`config.mk`:
```
export PLATFORM = asap7
export DESIGN_NAME = sm_res2cmd
export DESIGN_NICKNAME = d
export VERILOG_FILES = /design/src/rtl/sm_pkg.sv /design/src/rtl/sm_ptr_fifo.sv /design/src/rtl/sm_res2cmd.sv
export SDC_FILE = /design/constraint.sdc
export NUM_CORES = 1
export LEC_CHECK = 0
export BUFFER_PORTS_ARGS = -buffer_cell BUFx3_ASAP7_75t_R
export CORE_MARGIN = 1.5
export CORE_UTILIZATION = 50
export CORNER = WC
export DETAILED_ROUTE_END_ITERATION = 10
export GPL_ROUTABILITY_DRIVEN = 0
export HOLD_SLACK_MARGIN = 5.0
export PLACE_DENSITY = 0.72
export REMOVE_ABC_BUFFERS = 1
export SETUP_SLACK_MARGIN = 10.0
export SKIP_CTS_REPAIR_TIMING = 1
export SLEW_MARGIN = 20
export SYNTH_ARGS = -nofsm -noshare
export SYNTH_HDL_FRONTEND = slang
export SYNTH_HIERARCHICAL = 1
export SYNTH_MINIMUM_KEEP_SIZE = 0
export SYNTH_SLANG_ARGS = --single-unit
```
`constraint.sdc`:
```
# times in ps, capacitances in fF
create_clock -name clk_i -period 820 [get_ports clk_i]
set_input_delay 82 -clock clk_i [delete_from_list [all_inputs] [get_ports clk_i]]
set_output_delay 82 -clock clk_i [all_outputs]
set_load 0.5 [all_outputs]
```
`src/rtl/sm_pkg.sv`:
```
// sm -- shared types for the sm_res -> sm_cmd pointer bridge.
// Holds the default pointer width, the packed result/command layouts
// and a saturating 16-bit increment used by the optional counters.
package sm;

    localparam int PTR_W_DEFAULT = 8;

    typedef struct packed {
        logic                     ok;
        logic [PTR_W_DEFAULT-1:0] ptr;
    } sm_res_t;

    typedef struct packed {
        logic                     free_after_read;
        logic [PTR_W_DEFAULT-1:0] ptr;
    } sm_cmd_t;

    function automatic logic [15:0] sat_inc16(input logic [15:0] val);
        return (val == 16'hFFFF) ? val : val + 16'd1;
    endfunction

endpackage

```
`src/rtl/sm_ptr_fifo.sv`:
```
// sm_ptr_fifo -- pointer queue for sm_res2cmd.
// Power-of-two depth, read/write pointers carry one extra MSB so full and
// empty are told apart without a separate counter. Storage is not reset.
module sm_ptr_fifo
    import sm::*;
#(
    parameter int W     = PTR_W_DEFAULT + 1,
    parameter int DEPTH = 8
) (
    input  logic                     clk_i,
    input  logic                     rst_n_i,
    input  logic                     push_i,
    input  logic [W-1:0]             data_i,
    input  logic                     pop_i,
    input  logic                     flush_i,
    output logic [W-1:0]             data_o,
    output logic                     full_o,
    output logic                     empty_o,
    output logic [$clog2(DEPTH):0]   level_o
);

    localparam int AW = $clog2(DEPTH);

    logic [W-1:0] mem [DEPTH];
    logic [AW:0]  wr_ptr;
    logic [AW:0]  rd_ptr;
    logic         do_push;
    logic         do_pop;

    assign do_push = push_i && !full_o;
    assign do_pop  = pop_i && !empty_o;

    assign empty_o = (wr_ptr == rd_ptr);
    assign full_o  = (wr_ptr[AW] != rd_ptr[AW]) && (wr_ptr[AW-1:0] == rd_ptr[AW-1:0]);
    assign level_o = wr_ptr - rd_ptr;
    assign data_o  = mem[rd_ptr[AW-1:0]];

    // Storage write; a flushed push may land here but is never exposed.
    always_ff @(posedge clk_i) begin
        if (do_push) begin
            mem[wr_ptr[AW-1:0]] <= data_i;
        end
    end

    // Pointer update: flush wins over any same-cycle push or pop.
    always_ff @(posedge clk_i or negedge rst_n_i) begin
        if (!rst_n_i) begin
            wr_ptr <= '0;
            rd_ptr <= '0;
        end else if (flush_i) begin
            wr_ptr <= '0;
            rd_ptr <= '0;
        end else begin
            if (do_push) wr_ptr <= wr_ptr + 1'b1;
            if (do_pop)  rd_ptr <= rd_ptr + 1'b1;
        end
    end

endmodule

```
`src/rtl/sm_res2cmd.sv`:
```
// sm_res2cmd -- turns write-side results into read-side commands.
// Results with ok=1 queue {free_i, ptr}; ok=0 results are swallowed.
// Optional feature macro: SM_RES2CMD_CNT_EN adds saturating forward/drop
// counters (cnt_fwd_o, cnt_drop_o).
module sm_res2cmd
    import sm::*;
#(
    parameter int PTR_W      = PTR_W_DEFAULT,
    parameter int FIFO_DEPTH = 8
) (
    input  logic                          clk_i,
    input  logic                          rst_n_i,
    input  logic                          sm_res_valid_i,
    input  logic [PTR_W:0]                sm_res_data_i,
    output logic                          sm_res_ready_o,
    output logic                          sm_cmd_valid_o,
    output logic [PTR_W:0]                sm_cmd_data_o,
    input  logic                          sm_cmd_ready_i,
    input  logic                          free_i,
    input  logic                          flush_i,
`ifdef SM_RES2CMD_CNT_EN
    output logic [15:0]                   cnt_fwd_o,
    output logic [15:0]                   cnt_drop_o,
`endif
    output logic [$clog2(FIFO_DEPTH):0]   level_o
);

    logic             full;
    logic             empty;
    logic             res_fire;
    logic             res_ok;
    logic             push;
    logic             pop;
    logic [PTR_W:0]   push_data;

    assign res_ok         = sm_res_data_i[PTR_W];
    assign sm_res_ready_o = !full && !flush_i;
    assign res_fire       = sm_res_valid_i && sm_res_ready_o;
    assign push           = res_fire && res_ok;
    assign push_data      = {free_i, sm_res_data_i[PTR_W-1:0]};
    assign sm_cmd_valid_o = !empty;
    assign pop            = sm_cmd_valid_o && sm_cmd_ready_i;

    sm_ptr_fifo #(
        .W     (PTR_W + 1),
        .DEPTH (FIFO_DEPTH)
    ) u_fifo (
        .clk_i   (clk_i),
        .rst_n_i (rst_n_i),
        .push_i  (push),
        .data_i  (push_data),
        .pop_i   (pop),
        .flush_i (flush_i),
        .data_o  (sm_cmd_data_o),
        .full_o  (full),
        .empty_o (empty),
        .level_o (level_o)
    );

`ifdef SM_RES2CMD_CNT_EN
    // Count forwarded pointers; flush does not clear the count.
    always_ff @(posedge clk_i or negedge rst_n_i) begin
        if (!rst_n_i)  cnt_fwd_o <= '0;
        else if (push) cnt_fwd_o <= sat_inc16(cnt_fwd_o);
    end

    // Count accepted ok=0 results that were discarded.
    always_ff @(posedge clk_i or negedge rst_n_i) begin
        if (!rst_n_i)                 cnt_drop_o <= '0;
        else if (res_fire && !res_ok) cnt_drop_o <= sat_inc16(cnt_drop_o);
    end
`endif

endmodule

```
# --- Yosys cells after proc, flatten, opt, wreduce, memory -nomap -nowiden ---
# Memory sizes are Yosys's and may differ from the RTL's.
# Index checks and enable logic that the tools add are counted.
classes:
  eq_ne: 3
  n_addsub: 3
  muxes: 6
  reduce_logical: 12
ops:
  columns: ["op", "n"]
  rows:
  - ["2-to-1 mux 4 bit", 4]
  - ["adder 4 x 1 -> 4 bit (second input constant)", 2]
  - ["logical AND 1 bit", 7]
  - ["== test 4 bit", 1]
  - ["nonzero test 2 bit", 2]
  - ["subtractor 4 bit", 1]
  - ["== test 3 bit", 1]
  - ["zero test 1 bit", 3]
  - ["2-to-1 mux 1 bit", 2]
  - ["!= test 1 bit", 1]
word_totals:
  input_bits: 15
  mem_count: 1
  regBits: 8
  elab_cells: 27
  out_inout_bits: 15
  ramBits: 72
memory_table:
  columns: ["name", "words", "width", "read_ports", "rd_ports_with_merged_regs", "write_ports", "line_no", "rtl"]
  rows:
  - ["u_fifo.mem", 8, 9, 1, 0, 1, "sm_ptr_fifo.sv:24", "logic [W-1:0] mem [DEPTH];"]

# --- Logic depth before layout (Yosys ltp) ---
# Gate-level depths: netlist (run 1).
logic_depth:
  depth_word: 9
  ltp_mapped: 12
  ltp_nobuf: 9

# --- Hierarchy ---
# The synthesis (run 1) kept the hierarchy.
by_module_without_submodules:
  columns: ["module", "area_each_um2", "seq_area_each_um2", "instances", "cells_each"]
  rows:
  - ["sm_ptr_fifo", 61.236, 24.028, 1, 504]
  - ["sm_res2cmd", 0.379, 0.000, 1, 4]

# --- Worst setup path before layout (run 1) ---
# Ideal clock, no wire load.
synth_path:
  path_type: "flip-flop to flip-flop"
  start: "register u_fifo.wr_ptr[2]"
  end: "register u_fifo.wr_ptr[3]"
  path_stages_with_launch: 12
  required_ps: 785.5
  arrival_ps: 522.6
  setup_time_ps: 34.5
  n_path_buf: 3
  path_slack_ps: 262.9
  synth_period_minus_slack_ps: 557.1
  path_cell_list: "DFFASRHQNx1 -> BUFx2 -> XOR2x2 -> OR4x2 -> INVx2 -> NOR2x2 -> AND3x2 -> BUFx2 -> AND3x1 -> BUFx2 -> AND4x1 -> AO21x1"
synth_between:
  elab_chain_len: 8
  elab_cells_between_ends: 11
  classes_between: "add/sub: 1; eq/ne: 1; mux: 2; reduce/logical: 7"
synth_lines:
  columns: ["element", "line_no", "rtl"]
  rows:
  - ["start, declared", "sm_ptr_fifo.sv:25", "logic [AW:0] wr_ptr;"]
  - ["start signal, assigned", "sm_ptr_fifo.sv:54", "if (do_push) wr_ptr <= wr_ptr + 1'b1;"]
  - ["== test 3 bit", "sm_ptr_fifo.sv:34", "assign full_o = (wr_ptr[AW] != rd_ptr[AW]) && (wr_ptr[AW-1:0] == rd_ptr[AW-1:0]);"]
  - ["logical AND 1 bit", "sm_ptr_fifo.sv:34", null]
  - ["net full", "sm_res2cmd.sv:28", "logic full;"]
  - ["zero test 1 bit", "sm_res2cmd.sv:37", "assign sm_res_ready_o = !full && !flush_i;"]
  - ["logical AND 1 bit", "sm_res2cmd.sv:37", null]
  - ["net sm_res_ready_o", "sm_res2cmd.sv:15", "output logic sm_res_ready_o,"]
  - ["logical AND 1 bit", "sm_res2cmd.sv:38", "assign res_fire = sm_res_valid_i && sm_res_ready_o;"]
  - ["logical AND 1 bit", "sm_res2cmd.sv:39", "assign push = res_fire && res_ok;"]
  - ["net push", "sm_res2cmd.sv:32", "logic push;"]
  - ["logical AND 1 bit", "sm_ptr_fifo.sv:30", "assign do_push = push_i && !full_o;"]
  - ["nonzero test 2 bit (no source line)", null, null]
# The timed path passes the listed nets, and every way through them passes these cells. The select of a mux whose other input is x is not followed.
# A chain may end at the register's enable or synchronous reset.

# --- Worst setup path in the final report (run 1) ---
layout_path:
  start: "register u_fifo.rd_ptr[1]"
  end: "output port sm_cmd_data_o[3]"
layout_between:
  elab_chain_len: 1
layout_lines:
  columns: ["element", "line_no", "rtl"]
  rows:
  - ["start, declared", "sm_ptr_fifo.sv:26", "logic [AW:0] rd_ptr;"]
  - ["start signal, assigned", "sm_ptr_fifo.sv:55", "if (do_pop) rd_ptr <= rd_ptr + 1'b1;"]
  - ["memory (8 x 9 bit)", null, null]
  - ["end, declared", "sm_res2cmd.sv:17", "output logic [PTR_W:0] sm_cmd_data_o,"]
# No other way between the ends.

==> run summary, run 1 <==
Outcome -> complete, no violations
Crit path kind -> register to primary output
Port Buffer Count -> 29
Clock buffer depth -> 2
# rows -> 40
Worst skew pair latency -> 92 ps
Routed wire length per instance -> 2.080 um
Slew Limit Fails -> 0
DIE AREA -> 198.8 um2
Final hold vios -> 0
Max-slew headroom -> 26.94%
Die Width -> 14.10 um
Share of the clock period used by the worst path -> 79.88%
Final WL -> 1.269 mm
Share of cells above drive strength 1 -> 23.96%
CTS sink count -> 80
Worst-Margin Slew -> 233.8 ps
CP bufs+invs -> 3
Synth top area cells -> DFFHQNx1 34%, AO21x1 12%, AND3x1 11%
CTS tree -> done
Worst hold slack -> 28.31 ps
Logic pwr share -> 13.2%
Commonest non-fill, non-tap cells in the layout -> 84 x INVx1, 84 x AO21x1, 80 x AND3x1
Async S/R FF share, synth -> 10.00%
Routed vias -> 4376
Via-per-instance ratio -> 7.174
Critical Path RT -> 738 ps
Mapped Area -> 61.62 um2
Diode count -> 0
Unrepaired setup endpoints after global routing -> no
Post-synth top area cell -> DFFHQNx1
P_leak -> 0.8753 uW
Worst Setup SP -> u_fifo/rd_ptr[1]
Mapped Cells -> 508
Ports -> 30
RR Startpoint -> u_fifo/wr_ptr[2]
DR DRC count -> 0
Critical Path Source Type -> register
CTS buffer count -> 9
#FFs+latches synth -> 80
Internal power -> 158.9 uW
Most used DFF post-synth -> DFFHQNx1
Final Setup Violations -> 0
Number of global-route vias before repair -> 3894
CTS H-Tree Depth -> 3
Clock share of power -> 38.8%
Cells after DPL -> 592
Min Tclk post-route -> 655.0 ps
Switching Share -> 22.12%
RR Endpoint -> u_fifo/wr_ptr[2]
Worst-path clk slew -> 35 ps
Die height -> 14.10 um
VDD IR-drop max -> 0.001559 V
WP depth -> 6
Critical Path End -> sm_cmd_data_o[3]
Crit end category -> primary output
Worst Path Max Fanout -> 57
Tot GR Track Use -> 7.900%
Core area -> 119.6 um2
Starting Density -> 51.54%
Largest delay share family, worst path -> buffers and inverters
Mean Syn Cell Area -> 0.1213 um2
ANT nets after route -> 0
Largest net degree at the start of global routing -> 85
P&R area growth vs syn -> 6.626%
Distinct cell type count after synthesis -> 31
Final net count -> 541
CP max stage delay -> 102 ps
Top-area cell type share of the netlist area -> 34.07%
CP max stage cell -> DFFASRHQNx1
First-pass DRT Iterations -> 4
R2r worst-path depth -> 8
Worst hold path type -> primary input to asynchronous set/reset pin
Storage cell area -> 24.03 um2
GRT overflow -> 0
Crit-path cells -> BUFx5 > INVx1 > OA211x2 > OR3x1 > OA21x2 > BUFx3
Synth warn -> 33
Final Skew -> 4.949 ps
Multi-input gate area -> 29.55 um2
Worst EP arrival -> 573 ps
Initial DRC Count -> 133
Sw Pwr -> 45.38 uW
Peak Freq -> 1527 MHz
Placed wire-length estimate -> 821.3 um
MaxCap Viol Count -> 0
Finished Layout Cells -> 610
Pwr/cell area -> 3123 mW/mm2
Global-route wire length before repair -> 1.981 mm
Seq/Total Area, Yosys -> 39.00%
Clk root buf -> BUFx4
Sequential fraction of design power -> 48.0%
Reg2Reg Setup Slack -> 229 ps
Fill cells -> 648
-- cell usage after synthesis, types with 10 or more instances --
| master | count |
|---|---|
| AND3x1 | 80 |
| AO21x1 | 84 |
| AO21x2 | 14 |
| BUFx2 | 25 |
| DFFHQNx1 | 72 |
| INVx1 | 84 |
| NAND2x1 | 30 |
| NOR2x1 | 13 |
| OA211x2 | 27 |
| OA21x2 | 10 |
| OR3x1 | 11 |
-- worst reg2reg max path, stage delays in order, from the launching register on --
cell and delay [ps]:
DFFASRHQNx1 143, XOR2x2 66, OR4x2 72, INVx2 21
NOR2x2 19, AND3x2 45, AND3x1 77, NAND2x2 72
AND3x1 54
-- layout make-up --
type | count | share of cell area (%)
tap | 80 | 3.551
sequential | 80 | 36.57
tie | 8 | 0.5326
multi-input combinational | 305 | 44.98
clock buffer | 15 | 3.773
timing repair buffer | 35 | 4.683
clock inverter | 1 | 0.1110
inverter | 86 | 5.792
-- metal layers --
layer | track usage, % | vias to the layer above | wire length [um]
M5 | 2.531 | 0 | 33
M2 | 18.83 | 2359 | 513
M3 | 15.03 | 280 | 600
M1 | - | 1707 | -
M6 | 0 | 0 | 0
M4 | 2.245 | 30 | 122
M7 | 0 | - | 0
-- how the worst min path moves through the flow --
stage | startpoint | depth (start not counted) | end
2_1_floorplan | rst_n_i | 0 | u_fifo/rd_ptr[0]
3_3_place_gp | rst_n_i | 1 | u_fifo/rd_ptr[3]
3_5_place_dp | rst_n_i | 1 | u_fifo/rd_ptr[3]
4_1_cts | rst_n_i | 1 | u_fifo/rd_ptr[3]
5_1_grt | rst_n_i | 3 | u_fifo/wr_ptr[2]
6_report | rst_n_i | 3 | u_fifo/wr_ptr[1]
-- through the flow --
stage	power [uW]	utilization (%)	instance area (um2)	worst slack (ps)	setup TNS, ps
floorplan	120.1	-	57.74	-181.9	-12907
global placement	128.8	52.70	63.00	235.1	0
detailed placement	129.0	52.70	63.00	231.2	0
CTS	205.6	54.83	65.55	167.4	0
global route	210.2	54.95	65.70	133.3	0
finish	205.2	54.95	65.70	165.0	0
-- power groups by stage --
stage                     combinational, uW  sequential, uW  clock, uW
after floorplan                        18.4             102          0
after global placement                 26.8             102          0
after detailed placement               27.0             102          0
after CTS                              27.2            98.5       79.9
after global routing                   28.7            98.6       82.9
final                                  27.1            98.4       79.6
-- registers in the layout (all words and copies together) (netlist names) --
name	cells
u_fifo/wr_ptr	4
u_fifo/mem	72
u_fifo/rd_ptr	4
-- kinds of logic after synthesis --
group	after synthesis	share of synthesized area (%)
fa+ha+maj	1	0.3313
compound gates	139	22.10
other cells	1	0.07099
flops	80	39.00
buf+inv	122	12.97
simple gates	157	23.43
xor+xnor	8	2.106
No activity file was read; power rests on OpenSTA's default activity.
==> run 2: changes to the inputs <==
Settings changed: ABC_AREA set to 1, PLACE_DENSITY 0.72 to 0.74.
Clock period 820 ps to 550 ps, I/O delays scaled along.
==> run 2 against run 1 <==
Combinational power up 110%. Register-to-register slack worse by 200 ps. Clock power up 29%. Hold slack worse by 17 ps. Setup slack worse by 140 ps. Critical endpoint is now sm_cmd_data_o[7]. Highest routed layer unchanged.
==> run summary, run 2 <==
Critical Path RT -> 495 ps (-243 ps)
Global-route wire length before repair -> 2.249 mm (+14%)
CP max stage delay -> 117 ps (+14 ps)
Commonest non-fill, non-tap cells in the layout -> 81 x OAI21x1, 73 x INVx1, 72 x DFFHQNx1
Critical Path Source Type -> register
Min Tclk post-route -> 529.0 ps
Ports -> 30 (unchanged)
Crit-path cells -> BUFx6f > INVx2 > NOR2x2 > AO22x1 > OA21x2 > OR2x2 > BUFx3
Worst hold path type -> primary input to register
Share of the clock period used by the worst path -> 96.19%
RR Endpoint -> u_fifo/mem[2][8]
Synth top area cells -> DFFHQNx1 27%, NAND3x1 13%, OAI21x1 12%
CP bufs+invs -> 3 (unchanged)
Worst Path Max Fanout -> 7 (-88%)
Worst skew pair latency -> 95 ps (+2 ps)
Final hold vios -> 0 (unchanged)
Pwr/cell area -> 3656 mW/mm2 (+17%)
ANT nets after route -> 0 (unchanged)
Mean Syn Cell Area -> 0.1370 um2 (+13%)
Initial DRC Count -> 89 (-33%)
Most used DFF post-synth -> DFFHQNx1
Outcome -> complete, no violations
CTS H-Tree Depth -> 3 (unchanged)
GRT overflow -> 0 (unchanged)
Clock share of power -> 33.6% (-5.2 points)
Synth warn -> 33 (unchanged)
Sequential fraction of design power -> 47.7% (-0.3 points)
Sw Pwr -> 88.55 uW (+95%)
Unrepaired setup endpoints after global routing -> yes
Final Skew -> 6.327 ps (+1.377 ps)
Clk root buf -> BUFx4
Distinct cell type count after synthesis -> 38 (+23%)
Top cells by count, synth -> 81 x OAI21x1, 79 x INVx1, 72 x DFFHQNx1
P&R area growth vs syn -> 8.353%
Number of global-route vias before repair -> 4489 (+15%)
Total Power -> 305.6 uW (+49%)
Largest register FFs -> 72 (unchanged)
Worst EP arrival -> 474 ps (-99 ps)
Die height -> 15.42 um (+9.4%)
Post-synth top area cell -> DFFHQNx1
Pre-CTS setup slack -> 17.37 ps (-213.8 ps)
MaxCap Viol Count -> 0 (unchanged)
Fill cells -> 739 (+14%)
Hold Path Sink -> u_fifo/mem[7][6]
DR DRC count -> 0 (unchanged)
Slew Limit Fails -> 0 (unchanged)
Crit end category -> primary output
Tot GR Track Use -> 7.263% (-0.64 points)
Worst-Margin Slew -> 189.5 ps (-44.28 ps)
Most common cell after layout, fill and taps aside -> OAI21x1
Starting Density -> 51.34% (-0.19 points)
Largest delay share family, worst path -> flip-flops
Max-slew headroom -> 40.78% (+14 points)
Hold_sp -> sm_res_data_i[6]
Mapped Cells -> 563 (+11%)
CP max stage cell -> DFFASRHQNx1
Routed wire length per instance -> 2.063 um (-0.86%)
Port Buffer Count -> 29 (unchanged)
First-pass DRT Iterations -> 3 (-1)
Peak Freq -> 1890 MHz
Hold Path Stages -> 3
VDD IR-drop max -> 0.002018 V (+29%)
# rows -> 45 (+13%)
Final Setup Violations -> 0 (unchanged)
Clock buffer depth -> 2 (unchanged)
CTS sink count -> 80 (unchanged)
Placed wire-length estimate -> 1.049 mm (+28%)
Async S/R FF share, synth -> 10.00% (unchanged)
Diode count -> 0 (unchanged)
Final net count -> 625 (+16%)
Logic pwr share -> 18.7% (+5.5 points)
Final WL -> 1.452 mm (+14%)
CTS tree -> done
Reg2Reg Setup Slack -> 26 ps (-203 ps)
Internal power -> 216.0 uW (+36%)
DIE AREA -> 237.8 um2 (+20%)
Mapped Area -> 77.14 um2 (+25%)
Die Width -> 15.42 um (+9.4%)
Routed vias -> 4872 (+11%)
Top-area cell type share of the netlist area -> 27.22% (-6.9 points)
RR Startpoint -> u_fifo/rd_ptr[0]
Share of cells above drive strength 1 -> 30.78% (+6.8 points)
R2r worst-path depth -> 9 (+1)
Largest net degree at the start of global routing -> 29 (-66%)
#FFs+latches synth -> 80 (unchanged)
CTS buffer count -> 9 (unchanged)
Seq/Total Area, Yosys -> 31.15% (-7.8 points)
Setup ws final -> 20.98 ps (-144.0 ps)
Worst-path clk slew -> 42 ps (+7 ps)
Switching Share -> 28.97% (+6.9 points)
Most common cell in the netlist -> OAI21x1
P_leak -> 1.026 uW (+17%)
Core area -> 150.2 um2 (+26%)
Crit path kind -> register to primary output
Via-per-instance ratio -> 6.920 (-3.5%)
==> run 2: area by class of cell <==
cell class	instances	area (um2)	area share, %
tie cells	8	0.3499	0.4186
multi-input cells	346	43.30	51.81
inverters	90	4.199	5.024
clock inverters	5	0.7436	0.8896
repair buffers	74	6.780	8.111
clock buffers	11	1.560	1.866
flip-flops and latches	80	24.03	28.75
well taps	90	2.624	3.140
==> run 2: worst max path at each step <==
stage / from / endpoint / slack, ps / depth (start not counted)
after floorplan: u_fifo/wr_ptr[2] / u_fifo/mem[0][0] / -375 / 10
after global placement: u_fifo/wr_ptr[1] / u_fifo/wr_ptr[2] / 28 / 13
after detailed placement: u_fifo/rd_ptr[0] / u_fifo/wr_ptr[2] / 17 / 13
after CTS: u_fifo/rd_ptr[0] / level_o[3] / -87 / 8
after global routing: u_fifo/rd_ptr[0] / sm_cmd_data_o[0] / 7 / 7
final: u_fifo/rd_ptr[0] / sm_cmd_data_o[7] / 21 / 7
==> run 2: kinds of logic after synthesis <==
group / after synthesis / synth area share [%]
simple gates: 177 / 29.75
compound gates: 159 / 24.02
buf+inv: 136 / 12.89
flops: 80 / 31.15
xor+xnor: 9 / 1.871
fa+ha+maj: 1 / 0.2646
other cells: 1 / 0.05670
==> run 2: power by group through the flow <==
stage                     sequential, uW  combinational [uW]  clock (uW)
after global routing                 146                60.1         107
after detailed placement             151                55.9           0
after floorplan                      151                40.1           0
final                                146                57.1         103
after global placement               151                55.2           0
after CTS                            146                56.1         103
==> run 2: tightest hold or removal path: stages <==
cell     delay [ps]
BUFx3            36
NAND2x1          28
OAI21x1          12
==> run 2: through the flow <==
stage	area, um2	TNS [ps]	hold slack (ps)	cells	utilization (%)
final	83.59	0	11.71	704	55.63
after global routing	83.59	0	5.344	704	55.63
after CTS	81.04	-816.9	-56.12	681	53.94
after detailed placement	78.73	0	52.95	665	52.40
after global placement	78.73	0	52.77	665	52.40
after floorplan	71.62	-22105	26.75	524	-
==> run 2: per-layer routing <==
metal | wire (um) | GRT usage [%] | vias to the layer above
M5 | 50 | 2.690 | 0
M6 | 0 | 0 | 0
M7 | 0 | 0 | -
M2 | 554 | 16.49 | 2705
M1 | - | - | 1903
M4 | 90 | 1.055 | 41
M3 | 757 | 14.84 | 223
==> run 3: changes to the inputs <==
Settings changed: HOLD_SLACK_MARGIN 5.0 to 15.0, SYNTH_HIERARCHICAL 1 to not set, SYNTH_MINIMUM_KEEP_SIZE 0 to not set.
==> run 3 against run 2 <==
Flip-flop and latch count did not move. Clock power barely moved. Hold slack improved by 11 ps. Synthesized area fell by 5.0%. Clock skew fell by 0.83 ps. Via count rose by 0.80%. Synthesized cell count rose by 1.2%. Die area fell by 4.1%. Highest routed layer unchanged.
==> run summary, run 3 <==
Clk root buf -> BUFx4
Global-route wire length before repair -> 2.237 mm (-0.53%)
P_leak -> 0.8894 uW (-13%)
GRT overflow -> 0 (unchanged)
Outcome -> complete, no violations
Starting Density -> 51.20% (-0.14 points)
Placed wire-length estimate -> 1.013 mm (-3.4%)
# rows -> 44 (-2.2%)
Die height -> 15.10 um (-2.1%)
Worst-Margin Slew -> 194.4 ps (+4.896 ps)
DR DRC count -> 0 (unchanged)
Unrepaired setup endpoints after global routing -> yes
Synth top area cells -> DFFHQNx1 29%, NAND3x1 14%, OAI21x1 13%
Routed wire length per instance -> 2.013 um (-2.4%)
Commonest non-fill, non-tap cells in the layout -> 82 x NAND2x1, 81 x OAI21x1, 79 x INVx1
Finished Core Util -> 55.79% (+0.16 points)
Core area -> 143.1 um2 (-4.8%)
MaxCap Viol Count -> 0 (unchanged)
Most used DFF post-synth -> DFFHQNx1
Share of cells above drive strength 1 -> 19.77% (-11 points)
Mean Syn Cell Area -> 0.1285 um2 (-6.2%)
Tot GR Track Use -> 7.704% (+0.44 points)
Routed vias -> 4911 (+0.80%)
Largest net degree at the start of global routing -> 31 (+6.9%)
Worst skew pair latency -> 93 ps (about the same)
Min Tclk post-route -> 539.7 ps (+10.63 ps)
Initial DRC Count -> 40 (-55%)
Setup_tns -> 0 ps (unchanged)
Top-area cell type share of the netlist area -> 28.66% (+1.4 points)
Number of global-route vias before repair -> 4562 (+1.6%)
Crit path kind -> register to register
Seq/Total Area, Yosys -> 32.80% (+1.7 points)
Peak Freq -> 1853 MHz (-2.0%)
Synth warn -> 1 (-97%)
Ports -> 30 (unchanged)
CTS H-Tree Depth -> 3 (unchanged)
Clock buffer depth -> 2 (unchanged)
CTS tree -> done
Fill cells -> 766 (+3.7%)
Mapped Cells -> 570 (+1.2%)
Top cells by count, synth -> 82 x INVx1, 82 x NAND2x1, 81 x OAI21x1
Finished Layout Cells -> 710 (+0.85%)
P&R area growth vs syn -> 8.957%
Worst-path clk slew -> 38 ps (-5 ps)
Via-per-instance ratio -> 6.917 (about the same)
Mapped Area -> 73.25 um2 (-5.0%)
Post-synth top area cell -> DFFHQNx1
Worst Path Max Fanout -> 26 (+19)
#FFs+latches synth -> 80 (unchanged)
VDD IR-drop max -> 0.001446 V (-28%)
Final hold vios -> 0 (unchanged)
Setup ws final -> 10.34 ps (-10.63 ps)
Critical Path Source Type -> register
Share of the clock period used by the worst path -> 98.12% (+1.9 points)
Max-slew headroom -> 39.25% (-1.5 points)
Die Width -> 15.10 um (-2.1%)
ANT nets after route -> 0 (unchanged)
Pre-CTS setup slack -> 58.87 ps (+41.50 ps)
Pwr/cell area -> 4724 mW/mm2 (+29%)
CTS sink count -> 80 (unchanged)
Diode count -> 0 (unchanged)
Largest register FFs -> 72 (unchanged)
Final Setup Violations -> 0 (unchanged)
Final net count -> 634 (+1.4%)
Critical Path RT -> 624 ps (+129 ps)
DIE AREA -> 228.1 um2 (-4.1%)
Distinct cell type count after synthesis -> 30 (-21%)
Cells after DPL -> 671 (+0.90%)
Slew Limit Fails -> 0 (unchanged)
Crit end category -> register
Final WL -> 1.429 mm (-1.6%)
Port Buffer Count -> 29 (unchanged)
Most common cell after layout, fill and taps aside -> NAND2x1
Worst hold path type -> primary input to register
Async S/R FF share, synth -> 10.00% (unchanged)
Worst EP arrival -> 614 ps (+140 ps)
CTS buffer count -> 9 (unchanged)
Final Skew -> 5.494 ps (-0.8323 ps)
First-pass DRT Iterations -> 3 (unchanged)
run 3: cell count changes after synthesis, moves of 4 or more:
| cell | delta |
|---|---|
| AO21x1 | +43 |
| AO22x1 | -5 |
| AOI21x1 | -4 |
| AOI221x1 | -7 |
| AOI22x1 | -7 |
| BUFx12f | -4 |
| BUFx2 | +13 |
| BUFx3 | -14 |
| BUFx6f | +5 |
| INVx2 | -10 |
| NAND2x1 | +38 |
| NAND2x2 | -40 |
| OA211x2 | -7 |
run 3: kinds of logic after synthesis:
logic type	after synthesis	share of synthesized area, %
AND/OR/NAND/NOR	177	28.05
AO/OA/AOI/OAI	173	24.56
buffers and inverters	126	11.56
flip-flops	80	32.80
XOR/XNOR	11	2.408
adder cells (fa/ha/maj)	2	0.5573
other	1	0.05971
run 3: worst paths after layout:
kind,slack (ps),end,cells past startpoint,start
setup / recovery,10,u_fifo.mem[0][2],8,u_fifo.rd_ptr[1]
hold / removal,22,u_fifo.rd_ptr[1],4,flush_i
setup reg to reg,10,u_fifo.mem[0][2],8,u_fifo.rd_ptr[1]
hold reg to reg,75,u_fifo.mem[5][0],1,u_fifo.mem[5][0]
max in group asynchronous,481,u_fifo.wr_ptr[0],5,rst_n_i
min in group asynchronous,43,u_fifo.rd_ptr[3],5,rst_n_i
run 3: cell type report:
cell class              instances  area (um2)  area share (%)
flip-flops and latches         80       24.03           30.11
tie cells                       8      0.3499          0.4384
multi-input cells             363       40.71           51.00
well taps                      88       2.566           3.215
inverters                      82       3.645           4.567
repair buffers                 73       6.313           7.910
clock inverters                 3      0.3208          0.4019
clock buffers                  13       1.881           2.357
run 3: critical path: stages (launching register included):
cell	delay, ps
DFFASRHQNx1	133
BUFx2	51
XOR2x2	43
NOR3x1	35
AOI21x1	44
NAND2x2	70
BUFx6f	72
OAI21x1	30
NAND2x1	28
run 3: per-stage QoR:
step / hold WS, ps / power, uW / instance area, um2
final: 22.37 / 377.0 / 79.81
after global routing: 16.31 / 388.0 / 79.81
after CTS: -54.35 / 374.1 / 77.83
after detailed placement: 52.30 / 272.9 / 75.63
after global placement: 52.23 / 271.5 / 75.63
after floorplan: 26.75 / 243.8 / 68.67
run 3: where the power goes:
group	internal, uW	total [uW]	switching, uW
Sequential	152	160	7.86
Combinational	53.9	111	56.5
Clock	54.8	106	51.2
run 3: per-layer routing:
layer	GRT usage [%]	routed length, um	vias up	part of all wire, %
M3	16.03	738	233	52
M2	17.24	547	2718	38
M6	0	0	0	0
M7	0	0	-	0
M4	1.380	99	41	6.9
M5	2.503	43	0	3.0
M1	-	-	1919	-
